==> config.mk <==
export PLATFORM = ihp-sg13g2
export DESIGN_NAME = pool_window_sequencer_flat
export DESIGN_NICKNAME = d
export VERILOG_FILES = /design/src/rtl/pool_window_sequencer_if.sv /design/src/rtl/pool_window_sequencer.sv /design/src/flat_wrapper.sv
export SDC_FILE = /design/constraint.sdc
export NUM_CORES = 1
export LEC_CHECK = 0
export BUFFER_PORTS_ARGS = -buffer_cell sg13g2_buf_2
export CORE_MARGIN = 20
export CORE_UTILIZATION = 30
export CTS_CLUSTER_DIAMETER = 120
export CTS_CLUSTER_SIZE = 7
export DETAILED_ROUTE_END_ITERATION = 12
export PLACE_DENSITY = 0.53
export SLEW_MARGIN = 20
export SYNTH_ARGS = -nofsm -noshare
export SYNTH_HDL_FRONTEND = slang
export SYNTH_SLANG_ARGS = --single-unit
==> constraint.sdc <==
create_clock -name clk -period 3.23 [get_ports clk]
set_clock_uncertainty 0.2 [all_clocks]
set_input_delay 0.4845 -clock clk [delete_from_list [all_inputs] [get_ports clk]]
set_output_delay 0.4845 -clock clk [all_outputs]
set_load 0.02 [all_outputs]
==> src/rtl/pool_window_sequencer_if.sv <==
// Pixel stream into the sequencer and window-ordered element stream out of it.
// The slave modport is the sequencer's view; master is the view of whatever
// drives pixels in and watches elements come out.
interface pool_window_sequencer_if;
   logic       in_valid;
   logic [7:0] in_data;
   logic       in_ready;
   logic       out_valid;
   logic [7:0] out_data;

   modport slave (
      input  in_valid,
      input  in_data,
      output in_ready,
      output out_valid,
      output out_data
   );

   modport master (
      output in_valid,
      output in_data,
      input  in_ready,
      input  out_valid,
      input  out_data
   );
endinterface

==> src/rtl/pool_window_sequencer.sv <==
// Reorders a row-major 8-bit feature-map stream into 2x2 pooling-window order
// (TL, TR, BL, BR). One even row is buffered on-chip. The bottom-left pixel of
// each window is parked in a hold register while the two buffered top pixels
// are replayed. The bottom-right pixel is then passed straight through.
// Trailing odd columns and a trailing odd row are consumed but never emitted.
module pool_window_sequencer #(
   parameter int MAX_W = 64,
   parameter int CW    = $clog2(MAX_W) + 1
) (
   input  logic          clk,
   input  logic          rst,
   input  logic          start,
   input  logic [CW-1:0] cfg_width,
   input  logic [CW-1:0] cfg_height,
   pool_window_sequencer_if.slave bus,
   output logic          pool_init,
   output logic          busy,
   output logic          done
);

   localparam int AW = $clog2(MAX_W);

   typedef enum logic [3:0] {
      S_IDLE,
      S_FILL,
      S_PAIR_A,
      S_EMIT0,
      S_EMIT1,
      S_EMIT2,
      S_PAIR_B,
      S_DRAIN,
      S_FIN
   } state_t;

   state_t        state_q, state_d;
   logic [CW-1:0] col_q, col_d;
   logic [CW-1:0] row_q, row_d;
   logic [CW-1:0] width_q, width_d;
   logic [CW-1:0] height_q, height_d;
   logic [7:0]    hold_q, hold_d;
   logic          out_valid_q, out_valid_d;
   logic [7:0]    out_data_q, out_data_d;
   logic          in_ready_q, in_ready_d;
   logic          pool_init_q, pool_init_d;
   logic          busy_q, busy_d;
   logic          done_q, done_d;

   logic [7:0]    row_buf [MAX_W];
   logic [7:0]    rd_data_q;
   logic [AW-1:0] rd_addr;
   logic          wr_en;

   logic          xfer;
   logic          row_end;
   logic [CW-1:0] w_even;
   logic [CW-1:0] h_even;
   logic [CW:0]   col_plus2;
   logic [CW-1:0] row_plus2;

   assign xfer      = bus.in_valid & in_ready_q;
   assign w_even    = {width_q[CW-1:1], 1'b0};
   assign h_even    = {height_q[CW-1:1], 1'b0};
   assign col_plus2 = {1'b0, col_q} + (CW+1)'(2);
   assign row_plus2 = row_q + CW'(2);

   // Next-state, counter and output-register decode.
   always_comb begin
      state_d     = state_q;
      col_d       = col_q;
      row_d       = row_q;
      width_d     = width_q;
      height_d    = height_q;
      hold_d      = hold_q;
      out_valid_d = 1'b0;
      out_data_d  = out_data_q;
      pool_init_d = 1'b0;
      done_d      = 1'b0;
      wr_en       = 1'b0;
      rd_addr     = col_q[AW-1:0];
      row_end     = 1'b0;

      case (state_q)
         S_IDLE: begin
            if (start) begin
               if (cfg_width < CW'(2) || cfg_height < CW'(2)) begin
                  // Degenerate tile: nothing to pool, just acknowledge.
                  done_d = 1'b1;
               end else begin
                  width_d     = cfg_width;
                  height_d    = cfg_height;
                  col_d       = '0;
                  row_d       = '0;
                  pool_init_d = 1'b1;
                  state_d     = S_FILL;
               end
            end
         end
         S_FILL: begin
            if (xfer) begin
               wr_en = 1'b1;
               if (col_q == width_q - CW'(1)) begin
                  col_d   = '0;
                  state_d = S_PAIR_A;
               end else begin
                  col_d = col_q + CW'(1);
               end
            end
         end
         S_PAIR_A: begin
            // The RAM read of buf[col] issued here lands in time for EMIT0.
            if (xfer) begin
               if (col_q < w_even) begin
                  hold_d  = bus.in_data;
                  state_d = S_EMIT0;
               end else begin
                  row_end = 1'b1;
               end
            end
         end
         S_EMIT0: begin
            out_valid_d = 1'b1;
            out_data_d  = rd_data_q;
            rd_addr     = col_q[AW-1:0] + AW'(1);
            state_d     = S_EMIT1;
         end
         S_EMIT1: begin
            out_valid_d = 1'b1;
            out_data_d  = rd_data_q;
            state_d     = S_EMIT2;
         end
         S_EMIT2: begin
            out_valid_d = 1'b1;
            out_data_d  = hold_q;
            state_d     = S_PAIR_B;
         end
         S_PAIR_B: begin
            if (xfer) begin
               out_valid_d = 1'b1;
               out_data_d  = bus.in_data;
               if (col_plus2 >= {1'b0, width_q}) begin
                  row_end = 1'b1;
               end else begin
                  col_d   = col_plus2[CW-1:0];
                  state_d = S_PAIR_A;
               end
            end
         end
         S_DRAIN: begin
            if (xfer) begin
               if (col_q == width_q - CW'(1)) begin
                  col_d   = '0;
                  state_d = S_FIN;
               end else begin
                  col_d = col_q + CW'(1);
               end
            end
         end
         S_FIN: begin
            done_d  = 1'b1;
            state_d = S_IDLE;
         end
         default: state_d = S_IDLE;
      endcase

      // End of an odd row: advance by a row pair and pick the next phase.
      if (row_end) begin
         row_d = row_plus2;
         col_d = '0;
         if (row_plus2 == h_even) begin
            state_d = height_q[0] ? S_DRAIN : S_FIN;
         end else begin
            state_d = S_FILL;
         end
      end

      busy_d     = (state_d != S_IDLE);
      in_ready_d = (state_d == S_FILL) || (state_d == S_PAIR_A) ||
                   (state_d == S_PAIR_B) || (state_d == S_DRAIN);
   end

   // State, counters and registered outputs.
   always_ff @(posedge clk) begin
      if (rst) begin
         state_q     <= S_IDLE;
         col_q       <= '0;
         row_q       <= '0;
         width_q     <= '0;
         height_q    <= '0;
         hold_q      <= '0;
         out_valid_q <= 1'b0;
         out_data_q  <= '0;
         in_ready_q  <= 1'b0;
         pool_init_q <= 1'b0;
         busy_q      <= 1'b0;
         done_q      <= 1'b0;
      end else begin
         state_q     <= state_d;
         col_q       <= col_d;
         row_q       <= row_d;
         width_q     <= width_d;
         height_q    <= height_d;
         hold_q      <= hold_d;
         out_valid_q <= out_valid_d;
         out_data_q  <= out_data_d;
         in_ready_q  <= in_ready_d;
         pool_init_q <= pool_init_d;
         busy_q      <= busy_d;
         done_q      <= done_d;
      end
   end

   // Even-row buffer: single write port, registered read, contents not reset.
   always_ff @(posedge clk) begin
      if (wr_en) begin
         row_buf[col_q[AW-1:0]] <= bus.in_data;
      end
      rd_data_q <= row_buf[rd_addr];
   end

   assign bus.in_ready  = in_ready_q;
   assign bus.out_valid = out_valid_q;
   assign bus.out_data  = out_data_q;
   assign pool_init     = pool_init_q;
   assign busy          = busy_q;
   assign done          = done_q;

endmodule

==> src/flat_wrapper.sv <==
// flat-port wrapper written by rule: the top's interface ports become plain ports
module pool_window_sequencer_flat 
#(
   parameter int MAX_W = 64,
   parameter int CW    = $clog2(MAX_W) + 1
)
  (clk, rst, start, cfg_width, cfg_height, pool_init, busy, done, bus_in_valid, bus_in_data, bus_in_ready, bus_out_valid, bus_out_data);
  pool_window_sequencer_if bus_i ();
  input  logic clk;
  input  logic rst;
  input  logic start;
  input  logic [CW-1:0] cfg_width;
  input  logic [CW-1:0] cfg_height;
  output logic pool_init;
  output logic busy;
  output logic done;
  input wire logic [$bits(bus_i.in_valid)-1:0] bus_in_valid;
  input wire logic [$bits(bus_i.in_data)-1:0] bus_in_data;
  output wire logic [$bits(bus_i.in_ready)-1:0] bus_in_ready;
  output wire logic [$bits(bus_i.out_valid)-1:0] bus_out_valid;
  output wire logic [$bits(bus_i.out_data)-1:0] bus_out_data;
  assign bus_i.in_valid = bus_in_valid;
  assign bus_i.in_data = bus_in_data;
  assign bus_in_ready = bus_i.in_ready;
  assign bus_out_valid = bus_i.out_valid;
  assign bus_out_data = bus_i.out_data;
  pool_window_sequencer #(.MAX_W(MAX_W), .CW(CW)) u_core (.clk(clk), .rst(rst), .start(start), .cfg_width(cfg_width), .cfg_height(cfg_height), .bus(bus_i), .pool_init(pool_init), .busy(busy), .done(done));
endmodule
==> ihp-sg13g2_excerpts/config.mk <==
# Excerpt of ihp-sg13g2/config.mk
# The design's config.mk overrides what is set with ?=.
export DONT_USE_CELLS += \
sg13g2_lgcp_1 \
sg13g2_sighold \
sg13g2_slgcp_1 \
sg13g2_dfrbp_2
export IO_PLACER_V ?= Metal2
export IO_PLACER_H ?= Metal3
export MIN_ROUTING_LAYER    ?= Metal2
export MAX_ROUTING_LAYER    ?= Metal5
==> ihp-sg13g2_excerpts/tech.lef <==
# Excerpt of ihp-sg13g2/lef/sg13g2_tech.lef
LAYER Metal1
  TYPE ROUTING ;
  DIRECTION HORIZONTAL ;
  PITCH 0.42 ;
  WIDTH 0.16 ;
END Metal1
LAYER Metal2
  TYPE ROUTING ;
  DIRECTION VERTICAL ;
  PITCH 0.48 ;
  WIDTH 0.20 ;
END Metal2
LAYER Metal3
  TYPE ROUTING ;
  DIRECTION HORIZONTAL ;
  PITCH 0.42 ;
  WIDTH 0.20 ;
END Metal3
LAYER Metal4
  TYPE ROUTING ;
  DIRECTION VERTICAL ;
  PITCH 0.48 ;
  WIDTH 0.20 ;
END Metal4
LAYER Metal5
  TYPE ROUTING ;
  DIRECTION HORIZONTAL ;
  PITCH 0.42 ;
  WIDTH 0.20 ;
END Metal5
# Excerpt of ihp-sg13g2/lef/sg13g2_stdcell.lef
SITE CoreSite
  CLASS CORE ;
  SIZE 0.48 BY 3.78 ;
END CoreSite
==> ihp-sg13g2_excerpts/setRC.tcl <==
# Excerpt of ihp-sg13g2/setRC.tcl
# kohm/um and pF/um, for estimates until the routed wires are extracted.
set_layer_rc -layer Metal2 -resistance 2.53519E-03 -capacitance 1.69121E-04
set_layer_rc -layer Metal3 -resistance 1.54329E-03 -capacitance 1.82832E-04
set_layer_rc -layer Metal4 -resistance 6.31424E-04 -capacitance 1.66454E-04
set_layer_rc -layer Metal5 -resistance 6.84051E-04 -capacitance 8.57431E-05
set_wire_rc -signal -resistance 2.07259E-03 -capacitance 1.73072E-04
set_wire_rc -clock -resistance 2.48603E-03 -capacitance 1.44812E-04
==> ihp-sg13g2_excerpts/cells.lib <==
/* Parts of the Liberty data used for synthesis and timing (excerpt, values as in the source).
   Cells: for some kinds of gate, the type with the most instances after synthesis of run 1. Some
   cells of the worst setup path after layout of run 1 are included. Some of that path's arcs have
   their delay table, with only the index points near the path's slews and loads. Of an arc's
   conditions, only those that set its delay on the path are kept. Further tables are examples, with
   their first few index points only. Everything else is left out. */
/* ihp-sg13g2/lib/sg13g2_stdcell_typ_1p20V_25C.lib */
library (sg13g2_stdcell_typ_1p20V_25C) {
  delay_model : table_lookup;
  capacitive_load_unit (1,pf);
  leakage_power_unit : "1pW";
  time_unit : "1ns";
  voltage_unit : "1V";
  nom_temperature : 25;
  nom_voltage : 1.2;
  operating_conditions (sg13g2_stdcell_typ_1p20V_25C) {
    process : 1;
    temperature : 25;
    voltage : 1.2;
  }
  power_lut_template (POWER_7x7ds1) {
    variable_1 : input_transition_time;
    variable_2 : total_output_net_capacitance;
  }
  lu_table_template (TIMING_DELAY_7x7ds1) {
    variable_1 : input_net_transition;
    variable_2 : total_output_net_capacitance;
  }
  power_lut_template (passive_POWER_7x1ds1) {
    variable_1 : input_transition_time;
  }
  cell (sg13g2_a221oi_1) {
    area : 14.5152;
    pin (Y) {
      direction : "output";
      function : "!((A1*A2)+(B1*B2)+C1)";
      timing () {
        related_pin : "B2";
        timing_sense : negative_unate;
        timing_type : combinational;
        when : "(A1 * !A2 * B1 * !C1)";
        cell_rise (TIMING_DELAY_7x7ds1) {
          index_1 ("0.0966, 0.174");
          index_2 ("0.0234, 0.039, 0.0648");
          values ( \
            "0.33759, 0.475176, 0.70241", \
            "0.364341, 0.502094, 0.729024" \
          );
        }
      }
    }
    pin (A1) {
      direction : "input";
      capacitance : 0.00296655;
      rise_capacitance : 0.00294125;
      fall_capacitance : 0.00299185;
    }
    pin (A2) {
      direction : "input";
      capacitance : 0.00300247;
      rise_capacitance : 0.00305076;
      fall_capacitance : 0.00295419;
    }
    pin (B1) {
      direction : "input";
      capacitance : 0.00292453;
      rise_capacitance : 0.00291621;
      fall_capacitance : 0.00293285;
    }
    pin (B2) {
      direction : "input";
      capacitance : 0.00302059;
      rise_capacitance : 0.00308525;
      fall_capacitance : 0.00295594;
    }
    pin (C1) {
      direction : "input";
      capacitance : 0.0028559;
      rise_capacitance : 0.00293337;
      fall_capacitance : 0.00277843;
    }
  }
  cell (sg13g2_buf_4) {
    area : 14.5152;
    pin (X) {
      direction : "output";
      function : "A";
      timing () {
        related_pin : "A";
        timing_sense : positive_unate;
        timing_type : combinational;
        cell_rise (TIMING_DELAY_7x7ds1) {
          index_1 ("0.0966, 0.174");
          index_2 ("0.001, 0.0936, 0.156");
          values ( \
            "0.112562, 0.189354, 0.233147", \
            "0.142069, 0.221334, 0.264958" \
          );
        }
      }
    }
    pin (A) {
      direction : "input";
      capacitance : 0.00370215;
      rise_capacitance : 0.0038592;
      fall_capacitance : 0.00354511;
    }
  }
  cell (sg13g2_dfrbpq_1) {
    area : 48.9888;
    cell_leakage_power : 510.516;
    pin (Q) {
      direction : "output";
      function : "IQ";
    }
    pin (CLK) {
      direction : "input";
      capacitance : 0.00276968;
      rise_capacitance : 0.00296935;
      fall_capacitance : 0.00253673;
      internal_power () {
        rise_power (passive_POWER_7x1ds1) {
          index_1 ("0.0186, 0.0966, 0.174");
          values ( \
            "0.0110468, 0.0106605, 0.0106869" \
          );
        }
      }
    }
    pin (D) {
      direction : "input";
      capacitance : 0.00141962;
      rise_capacitance : 0.00140953;
      fall_capacitance : 0.00142972;
    }
    pin (RESET_B) {
      direction : "input";
      capacitance : 0.00508666;
      rise_capacitance : 0.00509659;
      fall_capacitance : 0.00507838;
    }
    ff (IQ,IQN) {
      clear : "RESET_B'";
      clocked_on : "CLK";
      next_state : "D";
    }
  }
  cell (sg13g2_mux2_1) {
    area : 18.144;
    cell_leakage_power : 246.339;
    pin (X) {
      direction : "output";
      function : "(!S*A0)+(S*A1)";
      timing () {
        related_pin : "S";
        timing_sense : negative_unate;
        timing_type : combinational;
        when : "(A0 * !A1)";
        cell_fall (TIMING_DELAY_7x7ds1) {
          index_1 ("0.0966, 0.174");
          index_2 ("0.001, 0.0234");
          values ( \
            "0.171992, 0.237997", \
            "0.193266, 0.259153" \
          );
        }
      }
      internal_power () {
        related_pin : "S";
        rise_power (POWER_7x7ds1) {
          index_1 ("0.0186, 0.0966, 0.174");
          index_2 ("0.001, 0.0234");
          values ( \
            "0.00907677, 0.00945737", \
            "0.00898543, 0.00934673", \
            "0.00895423, 0.00924473" \
          );
        }
      }
    }
    pin (A0) {
      direction : "input";
      capacitance : 0.00278055;
      rise_capacitance : 0.00282301;
      fall_capacitance : 0.00273808;
    }
    pin (A1) {
      direction : "input";
      capacitance : 0.00288461;
      rise_capacitance : 0.0029269;
      fall_capacitance : 0.00284232;
    }
    pin (S) {
      direction : "input";
      capacitance : 0.00505031;
      rise_capacitance : 0.00509659;
      fall_capacitance : 0.00500403;
    }
  }
  cell (sg13g2_nand2_1) {
    area : 7.2576;
    cell_leakage_power : 81.2456;
    pin (Y) {
      direction : "output";
      function : "!(A*B)";
    }
    pin (A) {
      direction : "input";
      capacitance : 0.00288593;
      rise_capacitance : 0.00292764;
      fall_capacitance : 0.00284422;
    }
    pin (B) {
      direction : "input";
      capacitance : 0.00297812;
      rise_capacitance : 0.00309603;
      fall_capacitance : 0.0028602;
    }
  }
  cell (sg13g2_nor3_2) {
    area : 16.3296;
    pin (Y) {
      direction : "output";
      function : "!(A+B+C)";
      timing () {
        related_pin : "B";
        timing_sense : negative_unate;
        timing_type : combinational;
        cell_rise (TIMING_DELAY_7x7ds1) {
          index_1 ("0.3294, 0.6408");
          index_2 ("0.001, 0.0468");
          values ( \
            "0.121817, 0.374676", \
            "0.144463, 0.459076" \
          );
        }
      }
    }
    pin (A) {
      direction : "input";
      capacitance : 0.00575969;
      rise_capacitance : 0.00569391;
      fall_capacitance : 0.00582547;
    }
    pin (B) {
      direction : "input";
      capacitance : 0.0057518;
      rise_capacitance : 0.00575015;
      fall_capacitance : 0.00575344;
    }
    pin (C) {
      direction : "input";
      capacitance : 0.00557185;
      rise_capacitance : 0.00574315;
      fall_capacitance : 0.00540054;
    }
  }
  cell (sg13g2_xnor2_1) {
    area : 14.5152;
    pin (Y) {
      direction : "output";
      function : "!(A^B)";
      timing () {
        related_pin : "B";
        timing_sense : non_unate;
        timing_type : combinational;
        cell_rise (TIMING_DELAY_7x7ds1) {
          index_1 ("0.174, 0.3294");
          index_2 ("0.001, 0.0234");
          values ( \
            "0.0931871, 0.250497", \
            "0.117208, 0.310498" \
          );
        }
      }
    }
    pin (A) {
      direction : "input";
      capacitance : 0.00562179;
      rise_capacitance : 0.00565498;
      fall_capacitance : 0.0055886;
    }
    pin (B) {
      direction : "input";
      capacitance : 0.00508831;
      rise_capacitance : 0.00510961;
      fall_capacitance : 0.00506701;
    }
  }
}
# --- The excerpt's cells in the synthesized netlist of run 1 ---
synth_cell_usage:
  columns: ["cell_type", "n", "total_area_um2"]
  rows:
  - ["dfrbpq_1", 572, 28021.6]
  - ["mux2_1", 568, 10305.8]
  - ["nand2_1", 181, 1313.6]
  - ["a221oi_1", 29, 420.9]
  - ["buf_4", 23, 333.8]
  - ["xnor2_1", 16, 232.2]
  - ["nor3_2", 5, 81.6]
  - ["other types (33)", 920, 12278.8]
  - ["all cells", 2314, 52988.5]

# --- Slew, load and delay along the final worst setup path of run 1 ---
# With extracted wires. A load is pins plus wire; the timer also models wire resistance, so a delay can differ from the table's value at that load.
layout_launch:
  kind: "register to register"
  launch_clock_arrival_ns: 0.3441
layout_arcs:
  columns: ["cell_type", "arc", "edges", "input_wire_delay_ns", "input_slew_ns", "fanout", "load_pF", "cell_delay_ns"]
  rows:
  - ["dfrbpq_1", "CLK -> Q", "rise -> rise", 0.0000, 0.0242, 7, 0.0323, 0.2486]
  - ["nand3b_1", "C -> Y", "rise -> fall", 0.0006, 0.1364, 5, 0.0411, 0.3464]
  - ["nor3_2", "B -> Y", "fall -> rise", 0.0016, 0.3546, 3, 0.0193, 0.2267]
  - ["xnor2_1", "B -> Y", "rise -> rise", 0.0002, 0.1839, 2, 0.0099, 0.1579]
  - ["buf_4", "A -> X", "rise -> rise", 0.0001, 0.1289, 6, 0.0627, 0.1745]
  - ["buf_1", "A -> X", "rise -> rise", 0.0023, 0.0801, 4, 0.0366, 0.1788]
  - ["buf_2", "A -> X", "rise -> rise", 0.0007, 0.1548, 7, 0.0794, 0.2284]
  - ["mux2_1", "S -> X", "rise -> fall", 0.0006, 0.1680, 1, 0.0081, 0.2124]
  - ["a221oi_1", "A2 -> Y", "fall -> rise", 0.0001, 0.0482, 1, 0.0038, 0.1549]
  - ["nor3_1", "B -> Y", "rise -> fall", 0.0000, 0.1252, 1, 0.0052, 0.0754]
  - ["a221oi_1", "B2 -> Y", "fall -> rise", 0.0000, 0.0971, 1, 0.0300, 0.3952]
  - ["nor4_2", "D -> Y", "rise -> fall", 0.0013, 0.4255, 1, 0.0019, 0.0829]
layout_capture:
  arrival_time_ns: 2.8338
  t_required_ns: 3.2480
  slack_ns: 0.4142

==> results of run 1 <==
## power by group through the flow
stage               sequential, uW  clock, uW  combinational [uW]
finish                        9800       7450                 620
global route                  9810       7770                 685
CTS                           9800       7500                 611
detailed placement            9880          0                 608
global placement              9880          0                 609
floorplan                     9840          0                 439
## path summary, 6_finish.rpt
kind	endpoint	slack, ns	cells after the start
setup / recovery	u_core.rd_data_q[4]$_DFF_P_	0.41	11
hold / removal	u_core.bus.out_data[0]$_SDFFE_PP0P_	0.10	2
setup reg to reg	u_core.rd_data_q[4]$_DFF_P_	0.41	11
hold reg to reg	u_core.bus.out_data[0]$_SDFFE_PP0P_	0.10	2
## metrics by stage
stage,power (uW),hold slack [ns],cells,util [%]
after detailed placement,10500,0.0942,2945,32.5
after floorplan,10300,0.0829,2885,-
after CTS,17900,0.0209,3060,35.4
after global placement,10500,0.0947,2945,32.5
final,17900,0.102,3060,35.4
after global routing,18300,0.0348,3060,35.4
## tightest hold or removal path, stage by stage, from the launching register on
cell      delay [ns]
dfrbpq_1        0.17
inv_1           0.03
a221oi_1        0.06
## routing by layer
layer	routed length, um	up-vias	GRT usage (%)
Metal5	27	-	0
Metal4	2360	2	0.112
Metal3	55500	299	12.3
Metal2	56100	8833	15.6
Metal1	-	9726	-
## area by class of cell
| type | instances | area [um^2] | share of cell area, % |
|---|---|---|---|
| Clock buffer | 113 | 5130 | 8.29 |
| Clock inverter | 2 | 10.9 | 0.0176 |
| Inverter | 25 | 138 | 0.223 |
| Multi-Input combinational cell | 1438 | 21600 | 35.0 |
| Sequential cell | 572 | 28000 | 45.3 |
| Tie cell | 572 | 4150 | 6.72 |
| Timing Repair Buffer | 338 | 2730 | 4.41 |
## placed cells by master, fill, tap and decap left out, types with 6 or more instances in the layout
cell / instances
mux2_1: 568
a22oi_1: 27
and2_1: 18
nor4_2: 6
nor3_1: 39
a221oi_1: 29
or2_1: 21
inv_1: 26
nor2b_1: 19
o21ai_1: 90
nor4_1: 8
nand3_1: 43
a21oi_1: 96
buf_16: 113
dfrbpq_1: 572
nor2_1: 70
nand2_2: 7
nand2b_1: 38
buf_2: 69
buf_1: 255
buf_4: 9
xnor2_1: 16
tiehi: 572
mux4_1: 114
nand2_1: 181
nand3b_1: 6
nand4_1: 10
## flip-flops by register name (all words and copies together), names as in the netlist
register              flops
u_core.done               1
u_core.col_q              7
u_core.rd_data_q          8
u_core.height_q           7
u_core.bus.out_data       8
u_core.bus.out_valid      1
u_core.row_buf          512
u_core.state_q            4
u_core.hold_q             8
u_core.busy               1
u_core.row_q              6
u_core.pool_init          1
u_core.bus.in_ready       1
u_core.width_q            7
## logic make-up after synthesis
kind of cell    share of synthesized area, %
buf+inv                                 6.28
other cells                           0.0137
flops                                   52.9
mux                                     27.6
compound gates                          4.71
simple gates                            7.90
xor+xnor                               0.575
==> flow_metrics.tcl, run 1 <==
set metrics [dict create \
    status "finished, violations left" \
    violations "max-fanout violations" \
    crit_path_frequent_cell "a221oi_1" \
    syn_area_um2 53000 \
    worst_slew_pin_slew_ns 0.827 \
    ys_seq_area_share_pct 52.9 \
    routed_wirelength_um 114000 \
    start_kind "flip-flop" \
    worstPathArrival_ns 2.83 \
    routedWlPerCell_um 37.2 \
    cts_resized 0 \
    cts_max_level 4 \
    postSynthAreaPerCell_um2 22.9 \
    path_max_fanout 7 \
    sw_frac_of_total_pct 15.8 \
    fmax_ghz 0.355 \
    hpwl_um 85600 \
    cp_cell_sequence "nand3b_1 > nor3_2 > xnor2_1 > buf_4 > buf_1 > buf_2 > mux2_1 > a221oi_1 > nor3_1 > a221oi_1 > nor4_2" \
    drv_cap 0 \
    core_area_um2 175000 \
    grt_pass1_vias 20300 \
    fanout_violations 1 \
    syn-instance-count 2314 \
    design_area_um2 61800 \
    cts-buffers-inserted 99 \
    switching_power_uw 2820 \
    gp_congestion 0.477 \
    p_clk_share_pct 41.7 \
    cts_max_path_buffers 3 \
    combPwrFrac_pct 3.5 \
    maxSlewHeadroom_pct 67.0 \
    dieArea_um2 212000 \
    hp-class "reg2reg" \
    cts_tree "built" \
    cpPeakStageDelay_ns 0.40 \
    final.setup.worst_slack_ns 0.414 \
    drt_first_pass_iters 5 \
    nets 3072 \
    pre_cts_ws_ns 0.471 \
    globalRouteTotalUtil_pct 6.95 \
    tap_cells 0 \
    fp-row-count 110 \
    die_w_um 460 \
    path_delay_family "simple AND/OR/NAND/NOR gates" \
    die_h_um 460 \
    synth_area_leaders "dfrbpq_1, mux2_1, mux4_1" \
    io-pin-count 39 \
    synthDistinctLibCells 40 \
    vias_per_cell 6.16 \
    clock_latency_ns 0.35 \
    synthToLayoutAreaGrowth_pct 16.6 \
    yosysTopAreaCell "dfrbpq_1" \
    start_util_pct 30.3 \
    clk_pin_slew_ns 0.03 \
    synthTopCellsByCount "dfrbpq_1, mux2_1, nand2_1" \
    ant_nets 0 \
    cp_data_required_time_ns 3.25 \
    antenna_cells 0 \
    postCtsSetupBuffers 0 \
    overflow 0 \
    place_area_um2 56700 \
    finalCritPeriodShare_pct 87.2 \
    yosys.cell_count.top_type "dfrbpq_1" \
    nFillCells 10700 \
    r2r_start "u_core.state_q[1]$_SDFF_PP0_" \
    num_vias 18900 \
    grt_pass1_wl_um 164000 \
    power-per-cell-area_nw_per_um2 289 \
    hold_viol 0 \
    min_period_ns 2.82 \
    share_seq_of_total_power_pct 54.9 \
    drtIter0Drc 829 \
    min_from "u_core.bus.out_data[0]$_SDFFE_PP0P_" \
    synth-main-ff-cell "dfrbpq_1" \
    peakVddDrop_v 0.0110 \
    placement.io_buffers 38 \
    end_kind "flip-flop" \
    ys_warn_count 1 \
    crit_buf_inv 3 \
    slowest_stage "a221oi_1" \
    crit_type "reg2reg" \
    yosysTopAreaCellShare_pct 52.9 \
    holdBufCountCts 0 \
    cts_root_buffer "buf_16" \
    setup_viol 0 \
    slew_viol_final 0 \
    antenna_found_initial 0 \
    p_int_uw 15000 \
    cts_sinks 572 \
    leakage_uw 7.43 \
    crit_start "u_core.state_q[1]$_SDFF_PP0_" \
    grt_max_degree 17 \
    drc 0 \
    grt_setup_unrepaired "no" \
    ys_ff_latch 572 \
    drive_gt1_share_pct 7.39 \
    tns_ns 0 \
]
Power figures use the tool's default switching activity.
==> run 2: changes to the inputs <==
ABC_AREA = 1   (was unset)
==> flow_metrics.tcl, run 2 <==
set metrics [dict create \
    status "finished, violations left" \
    violations "max-fanout violations" \
    r2r_cells 15 \
    leakage_uw 7.30 \
    io-pin-count 39 \
    timing.rr.end "u_core.rd_data_q[6]$_DFF_P_" \
    synthTopCellsByCount "o21ai_1, nand2_1, dfrbpq_1" \
    final_common_cell "o21ai_1" \
    globalRouteTotalUtil_pct 7.27 \
    grt_pass1_vias 24700 \
    syn-instance-count 3414 \
    die_w_um 460 \
    setup_viol 0 \
    crit_type "reg2reg" \
    wl_metal4_um 3580 \
    r2r_start "u_core.state_q[3]$_SDFF_PP0_" \
    grt_max_degree 17 \
    min_period_ns 2.86 \
    worstPathArrival_ns 2.88 \
    hold_depth 2 \
    yosys.cell_count.top_type "o21ai_1" \
    worst_slew_pin_slew_ns 0.688 \
    top_layer "Metal5" \
    synthDistinctLibCells 36 \
    finalCritPeriodShare_pct 88.7 \
    cpPeakStageDelay_ns 0.36 \
    hold_viol 0 \
    fin_util_pct 35.5 \
    hold_path_end "u_core.row_buf[62][7]$_DFFE_PP_" \
    ys_warn_count 1 \
    tns_ns 0 \
    syn_area_um2 52900 \
    yosys.area_share.simple_pct 19.1 \
    yosysTopAreaCell "dfrbpq_1" \
    overflow 0 \
    drtIter0Drc 1249 \
    drt_first_pass_iters 4 \
    ys_seq_area_share_pct 52.9 \
    ys_ff_latch 572 \
    synth-main-ff-cell "dfrbpq_1" \
    holdBufCountCts 0 \
    cp_cell_sequence "nor2_2 > nand3_1 > buf_1 > o21ai_1 > buf_2 > buf_1 > buf_1 > buf_1 > a21oi_1 > o21ai_1 > a21oi_1 > nor3_1 > nor2_1 > a21oi_1 > a22oi_1" \
    synth_area_leaders "dfrbpq_1, o21ai_1, nand2_1" \
    min_from "u_core.row_buf[62][7]$_DFFE_PP_" \
    drv_cap 0 \
    start_util_pct 30.3 \
    ant_nets 0 \
    antenna_cells 0 \
    cts_resized 0 \
    fp-row-count 110 \
    end_kind "flip-flop" \
    nets 4237 \
    cp_data_required_time_ns 3.24 \
    path_max_fanout 8 \
    nFillCells 11300 \
    dieArea_um2 212000 \
    vias_per_cell 5.76 \
    clk_pin_slew_ns 0.03 \
    slowest_stage "nor3_1" \
    cts_max_level 4 \
    routedWlPerCell_um 28.2 \
    fanout_violations 1 \
    start_kind "flip-flop" \
    cts_sinks 572 \
    maxSlewHeadroom_pct 72.6 \
    synth_compound_area_share_pct 17.5 \
    largest_reg_flops 512 \
    gp_congestion 0.493 \
    fmax_ghz 0.349 \
    num_vias 24400 \
    hp-class "reg2reg" \
    cts-buffers-inserted 99 \
    crit_path_frequent_cell "buf_1" \
    die_h_um 460 \
    yosysTopAreaCellShare_pct 52.9 \
    routed_wirelength_um 119000 \
    antenna_found_initial 0 \
    cts_tree "built" \
    synthMuxAreaShare_pct 0.343 \
    placement.io_buffers 38 \
    wl_metal3_um 58100 \
    final_cell_mix "o21ai_1, nand2_1, dfrbpq_1, tiehi, buf_1" \
    grt_pass1_wl_um 178000 \
    synth_xor_area_share_pct 0.521 \
    hpwl_um 90900 \
    clock_latency_ns 0.36 \
    grt_setup_unrepaired "no" \
    wl_metal2_um 57300 \
    core_area_um2 174000 \
    peakVddDrop_v 0.0236 \
    synth_comb_area_leader "simple AND/OR/NAND/NOR gates" \
    slew_viol_final 0 \
    postSynthAreaPerCell_um2 15.5 \
    power-per-cell-area_nw_per_um2 302 \
    tap_cells 0 \
    cts_root_buffer "buf_16" \
    postCtsSetupBuffers 0 \
    drc 0 \
    cts_max_path_buffers 3 \
    r2r_slack_ns 0.37 \
    synthToLayoutAreaGrowth_pct 17.1 \
    drive_gt1_share_pct 6.23 \
]
==> run 2: cell count changes in the layout (fill, tap and decap cells not counted), sizes merged, moves of 17 or more <==
| cell | before | now |
|---|---|---|
| nand2 | 188 | 718 |
| inv | 27 | 216 |
| o21ai | 90 | 715 |
| mux4 | 114 | 0 |
| nand3 | 43 | 237 |
| buf | 451 | 579 |
| or2 | 22 | 0 |
| a221oi | 29 | 11 |
| mux2 | 568 | 10 |
| nor3 | 44 | 27 |
| nand2b | 38 | 153 |
| a21oi | 99 | 240 |
==> run 2: worst max-delay path by stage <==
| stage | from | endpoint | slack, ns |
|---|---|---|---|
| floorplan | u_core.col_q[2]$_SDFFE_PP0P_ | u_core.bus.in_ready$_SDFF_PP0_ | 1.52 |
| global placement | u_core.col_q[1]$_SDFFE_PP0P_ | u_core.rd_data_q[4]$_DFF_P_ | 0.40 |
| detailed placement | u_core.state_q[3]$_SDFF_PP0_ | u_core.rd_data_q[7]$_DFF_P_ | 0.40 |
| CTS | u_core.state_q[3]$_SDFF_PP0_ | u_core.rd_data_q[7]$_DFF_P_ | 0.36 |
| global route | u_core.state_q[3]$_SDFF_PP0_ | u_core.rd_data_q[7]$_DFF_P_ | 0.14 |
| finish | u_core.state_q[3]$_SDFF_PP0_ | u_core.rd_data_q[6]$_DFF_P_ | 0.37 |
==> run 2: critical path, delay by kind of cell, from the launching register on <==
kind            cells  cell delay, ns
simple gates        4            0.78
compound gates      6            0.57
flops               1            0.21
buf+inv             5            0.98
==> run 2: power breakdown <==
group | switching (uW) | internal [uW]
registers | 100 | 9880
clock network | 2380 | 5070
logic | 879 | 378
==> run 2: final cells by class <==
type | instances | area [um^2] | area share, %
tie cells | 572 | 4150 | 6.70
repair buffers | 466 | 3630 | 5.86
multi-input cells | 2285 | 19800 | 32.0
clock buffers | 113 | 5130 | 8.27
flip-flops and latches | 572 | 28000 | 45.2
clock inverters | 1 | 7.26 | 0.0117
inverters | 215 | 1220 | 1.97
==> run 2: logic make-up (layout without fill, tap and decap cells) <==
| logic type | after synthesis | count (layout) |
|---|---|---|
| AOI/OAI and AO/OA | 1001 | 1001 |
| other | 1 | 572 |
| buffers and inverters | 556 | 795 |
| muxes | 10 | 10 |
| xor gates and xnor gates | 19 | 19 |
| DFF | 572 | 572 |
| and+or+nand+nor | 1255 | 1255 |
==> run 2: metal layers <==
layer | GRT usage (%) | up-vias
Metal5 | 0 | -
Metal4 | 0.293 | 8
Metal3 | 13.0 | 419
Metal2 | 16.0 | 11200
Metal1 | - | 12700
==> run 2: metrics by stage <==
stage,power (uW),std cells,setup slack (ns),hold WS [ns],area (um^2)
floorplan,10900,3985,1.52,0.0650,57100
global placement,11300,4110,0.405,0.0752,56800
detailed placement,11300,4110,0.399,0.0786,56800
CTS,18800,4224,0.358,0.0210,62000
global route,19200,4224,0.141,0.0359,62000
finish,18700,4224,0.365,0.0807,62000
==> run 3: changes to the inputs <==
CORE_ASPECT_RATIO = 1.1   (was unset)
==> flow_metrics.tcl, run 3 (same netlist as run 2, synthesis figures left out) <==
set metrics [dict create \
    fanout_violations 1 \
    final_cell_mix "o21ai_1, nand2_1, dfrbpq_1, tiehi, buf_1" \
    final_common_cell "o21ai_1" \
    cts_sinks 572 \
    p_total_uw 18700 \
    die_h_um 481 \
    largest_reg_flops 512 \
    setup_viol 0 \
    path_max_fanout 8 \
    r2r_slack_ns 0.39 \
    placedCellCount 4108 \
    vias_per_cell 5.78 \
    worstPathArrival_ns 2.85 \
    finalCritPeriodShare_pct 88.0 \
    peakVddDrop_v 0.00732 \
    routedWlPerCell_um 28.2 \
    hold_viol 0 \
    fmax_ghz 0.352 \
    hp-class "reg2reg" \
    cts_tree "built" \
    tns_ns 0 \
    timing.rr.end "u_core.rd_data_q[7]$_DFF_P_" \
    placement.io_buffers 38 \
    clock_latency_ns 0.36 \
    hpwl_um 90300 \
    cts_root_buffer "buf_16" \
    cts-buffers-inserted 99 \
    grt_pass1_wl_um 177000 \
    antenna_cells 0 \
    drc 0 \
    num_vias 24400 \
    slew_viol_final 0 \
    die_w_um 441 \
    instances_no_fill 4227 \
    overflow 0 \
    r2r_start "u_core.state_q[3]$_SDFF_PP0_" \
    gp_congestion 0.488 \
    cts_max_path_buffers 3 \
    ant_nets 0 \
    maxSlewHeadroom_pct 66.9 \
    grt_setup_unrepaired "no" \
    grt_max_degree 17 \
    start_kind "flip-flop" \
    antenna_found_initial 0 \
    drive_gt1_share_pct 5.70 \
    holdWs_ns 0.0836 \
    violations "max-fanout violations" \
    cp_data_required_time_ns 3.24 \
    routed_wirelength_um 119000 \
    nets 4240 \
    clk_pin_slew_ns 0.03 \
    status "finished, violations left" \
    globalRouteTotalUtil_pct 7.20 \
    crit_start "u_core.state_q[3]$_SDFF_PP0_" \
    worst_slew_pin_slew_ns 0.830 \
    tap_cells 0 \
    synthToLayoutAreaGrowth_pct 17.1 \
    endpoint "u_core.rd_data_q[7]$_DFF_P_" \
    dieArea_um2 212000 \
    start_util_pct 30.4 \
    core_area_um2 174000 \
    grt_pass1_vias 24400 \
    leakage_uw 7.28 \
    power-per-cell-area_nw_per_um2 302 \
    cts_max_level 4 \
    min_period_ns 2.84 \
    end_kind "flip-flop" \
    drtIter0Drc 1186 \
    crit_type "reg2reg" \
    drv_cap 0 \
    io-pin-count 39 \
    drt_first_pass_iters 5 \
    fp-row-count 115 \
    r2r_cells 14 \
]
[run 3: changes by cell type in the layout (fill, tap and decap cells not counted)]
cell,change
nand2_1,-1
nand2_2,+1
buf_1,+21
buf_8,-1
buf_2,-18
dlygate4sd3_1,+5
buf_4,-4
[run 3: how the worst min path moves through the flow]
stage | startpoint | endpoint | slack (ns) | cells after the start
after floorplan | u_core.row_buf[15][0]$_DFFE_PP_ | u_core.row_buf[15][0]$_DFFE_PP_ | 0.06 | 2
after global placement | u_core.row_buf[62][4]$_DFFE_PP_ | u_core.row_buf[62][4]$_DFFE_PP_ | 0.07 | 2
after detailed placement | u_core.row_buf[40][2]$_DFFE_PP_ | u_core.row_buf[40][2]$_DFFE_PP_ | 0.08 | 2
after CTS | rst | u_core.bus.in_ready$_SDFF_PP0_ | 0.04 | 2
after global routing | bus_in_data[6] | u_core.hold_q[6]$_SDFFE_PP0P_ | 0.005 | 3
final | u_core.row_buf[30][1]$_DFFE_PP_ | u_core.row_buf[30][1]$_DFFE_PP_ | 0.08 | 2
[run 3: power by group]
part	switching (uW)	internal [uW]
Combinational	896	373
Clock	2380	5070
Sequential	92.7	9880
[run 3: timing repair]
action	in CTS	in global routing
endpoints found under the setup margin	0	1
hold buffers	0	5
setup buffers	0	0
gates resized for setup	0	1
hold endpoints to repair	0	9
[run 3: final cells by class]
type	count	area (um^2)
clock buffer	113	5130
multi-input combinational	2285	19800
sequential	572	28000
inverter	215	1220
clock inverter	1	7.26
tie	572	4150
timing repair buffer	469	3620
fill	11200	112000
[run 3: layer usage]
layer | vias to the layer above | GRT usage (%) | routed length, um
Metal4 | 2 | 0.154 | 3800
Metal2 | 11200 | 17.2 | 61000
Metal3 | 452 | 12.0 | 54400
Metal5 | - | 0 | 37
Metal1 | 12800 | - | -
[run 3: metrics by stage]
stage,setup slack [ns],area [um^2],util [%]
finish,0.386,62000,35.6
detailed placement,0.372,56700,32.6
global placement,0.355,56700,32.6
CTS,0.360,61900,35.6
floorplan,1.52,57100,-
global route,0.0434,62000,35.6
[run 3: worst max-delay path, cell delays in order (launching register included)]
cell and delay (ns):
dfrbpq_1 0.20, nor2_2 0.10, nand3_1 0.32, xnor2_1 0.45, inv_2 0.26, buf_4 0.17
buf_1 0.15, buf_1 0.12, a21oi_1 0.08, a22oi_1 0.09, nand2_1 0.04, nand3_1 0.17
nand3_1 0.08, nand3_1 0.20, nand2_1 0.08
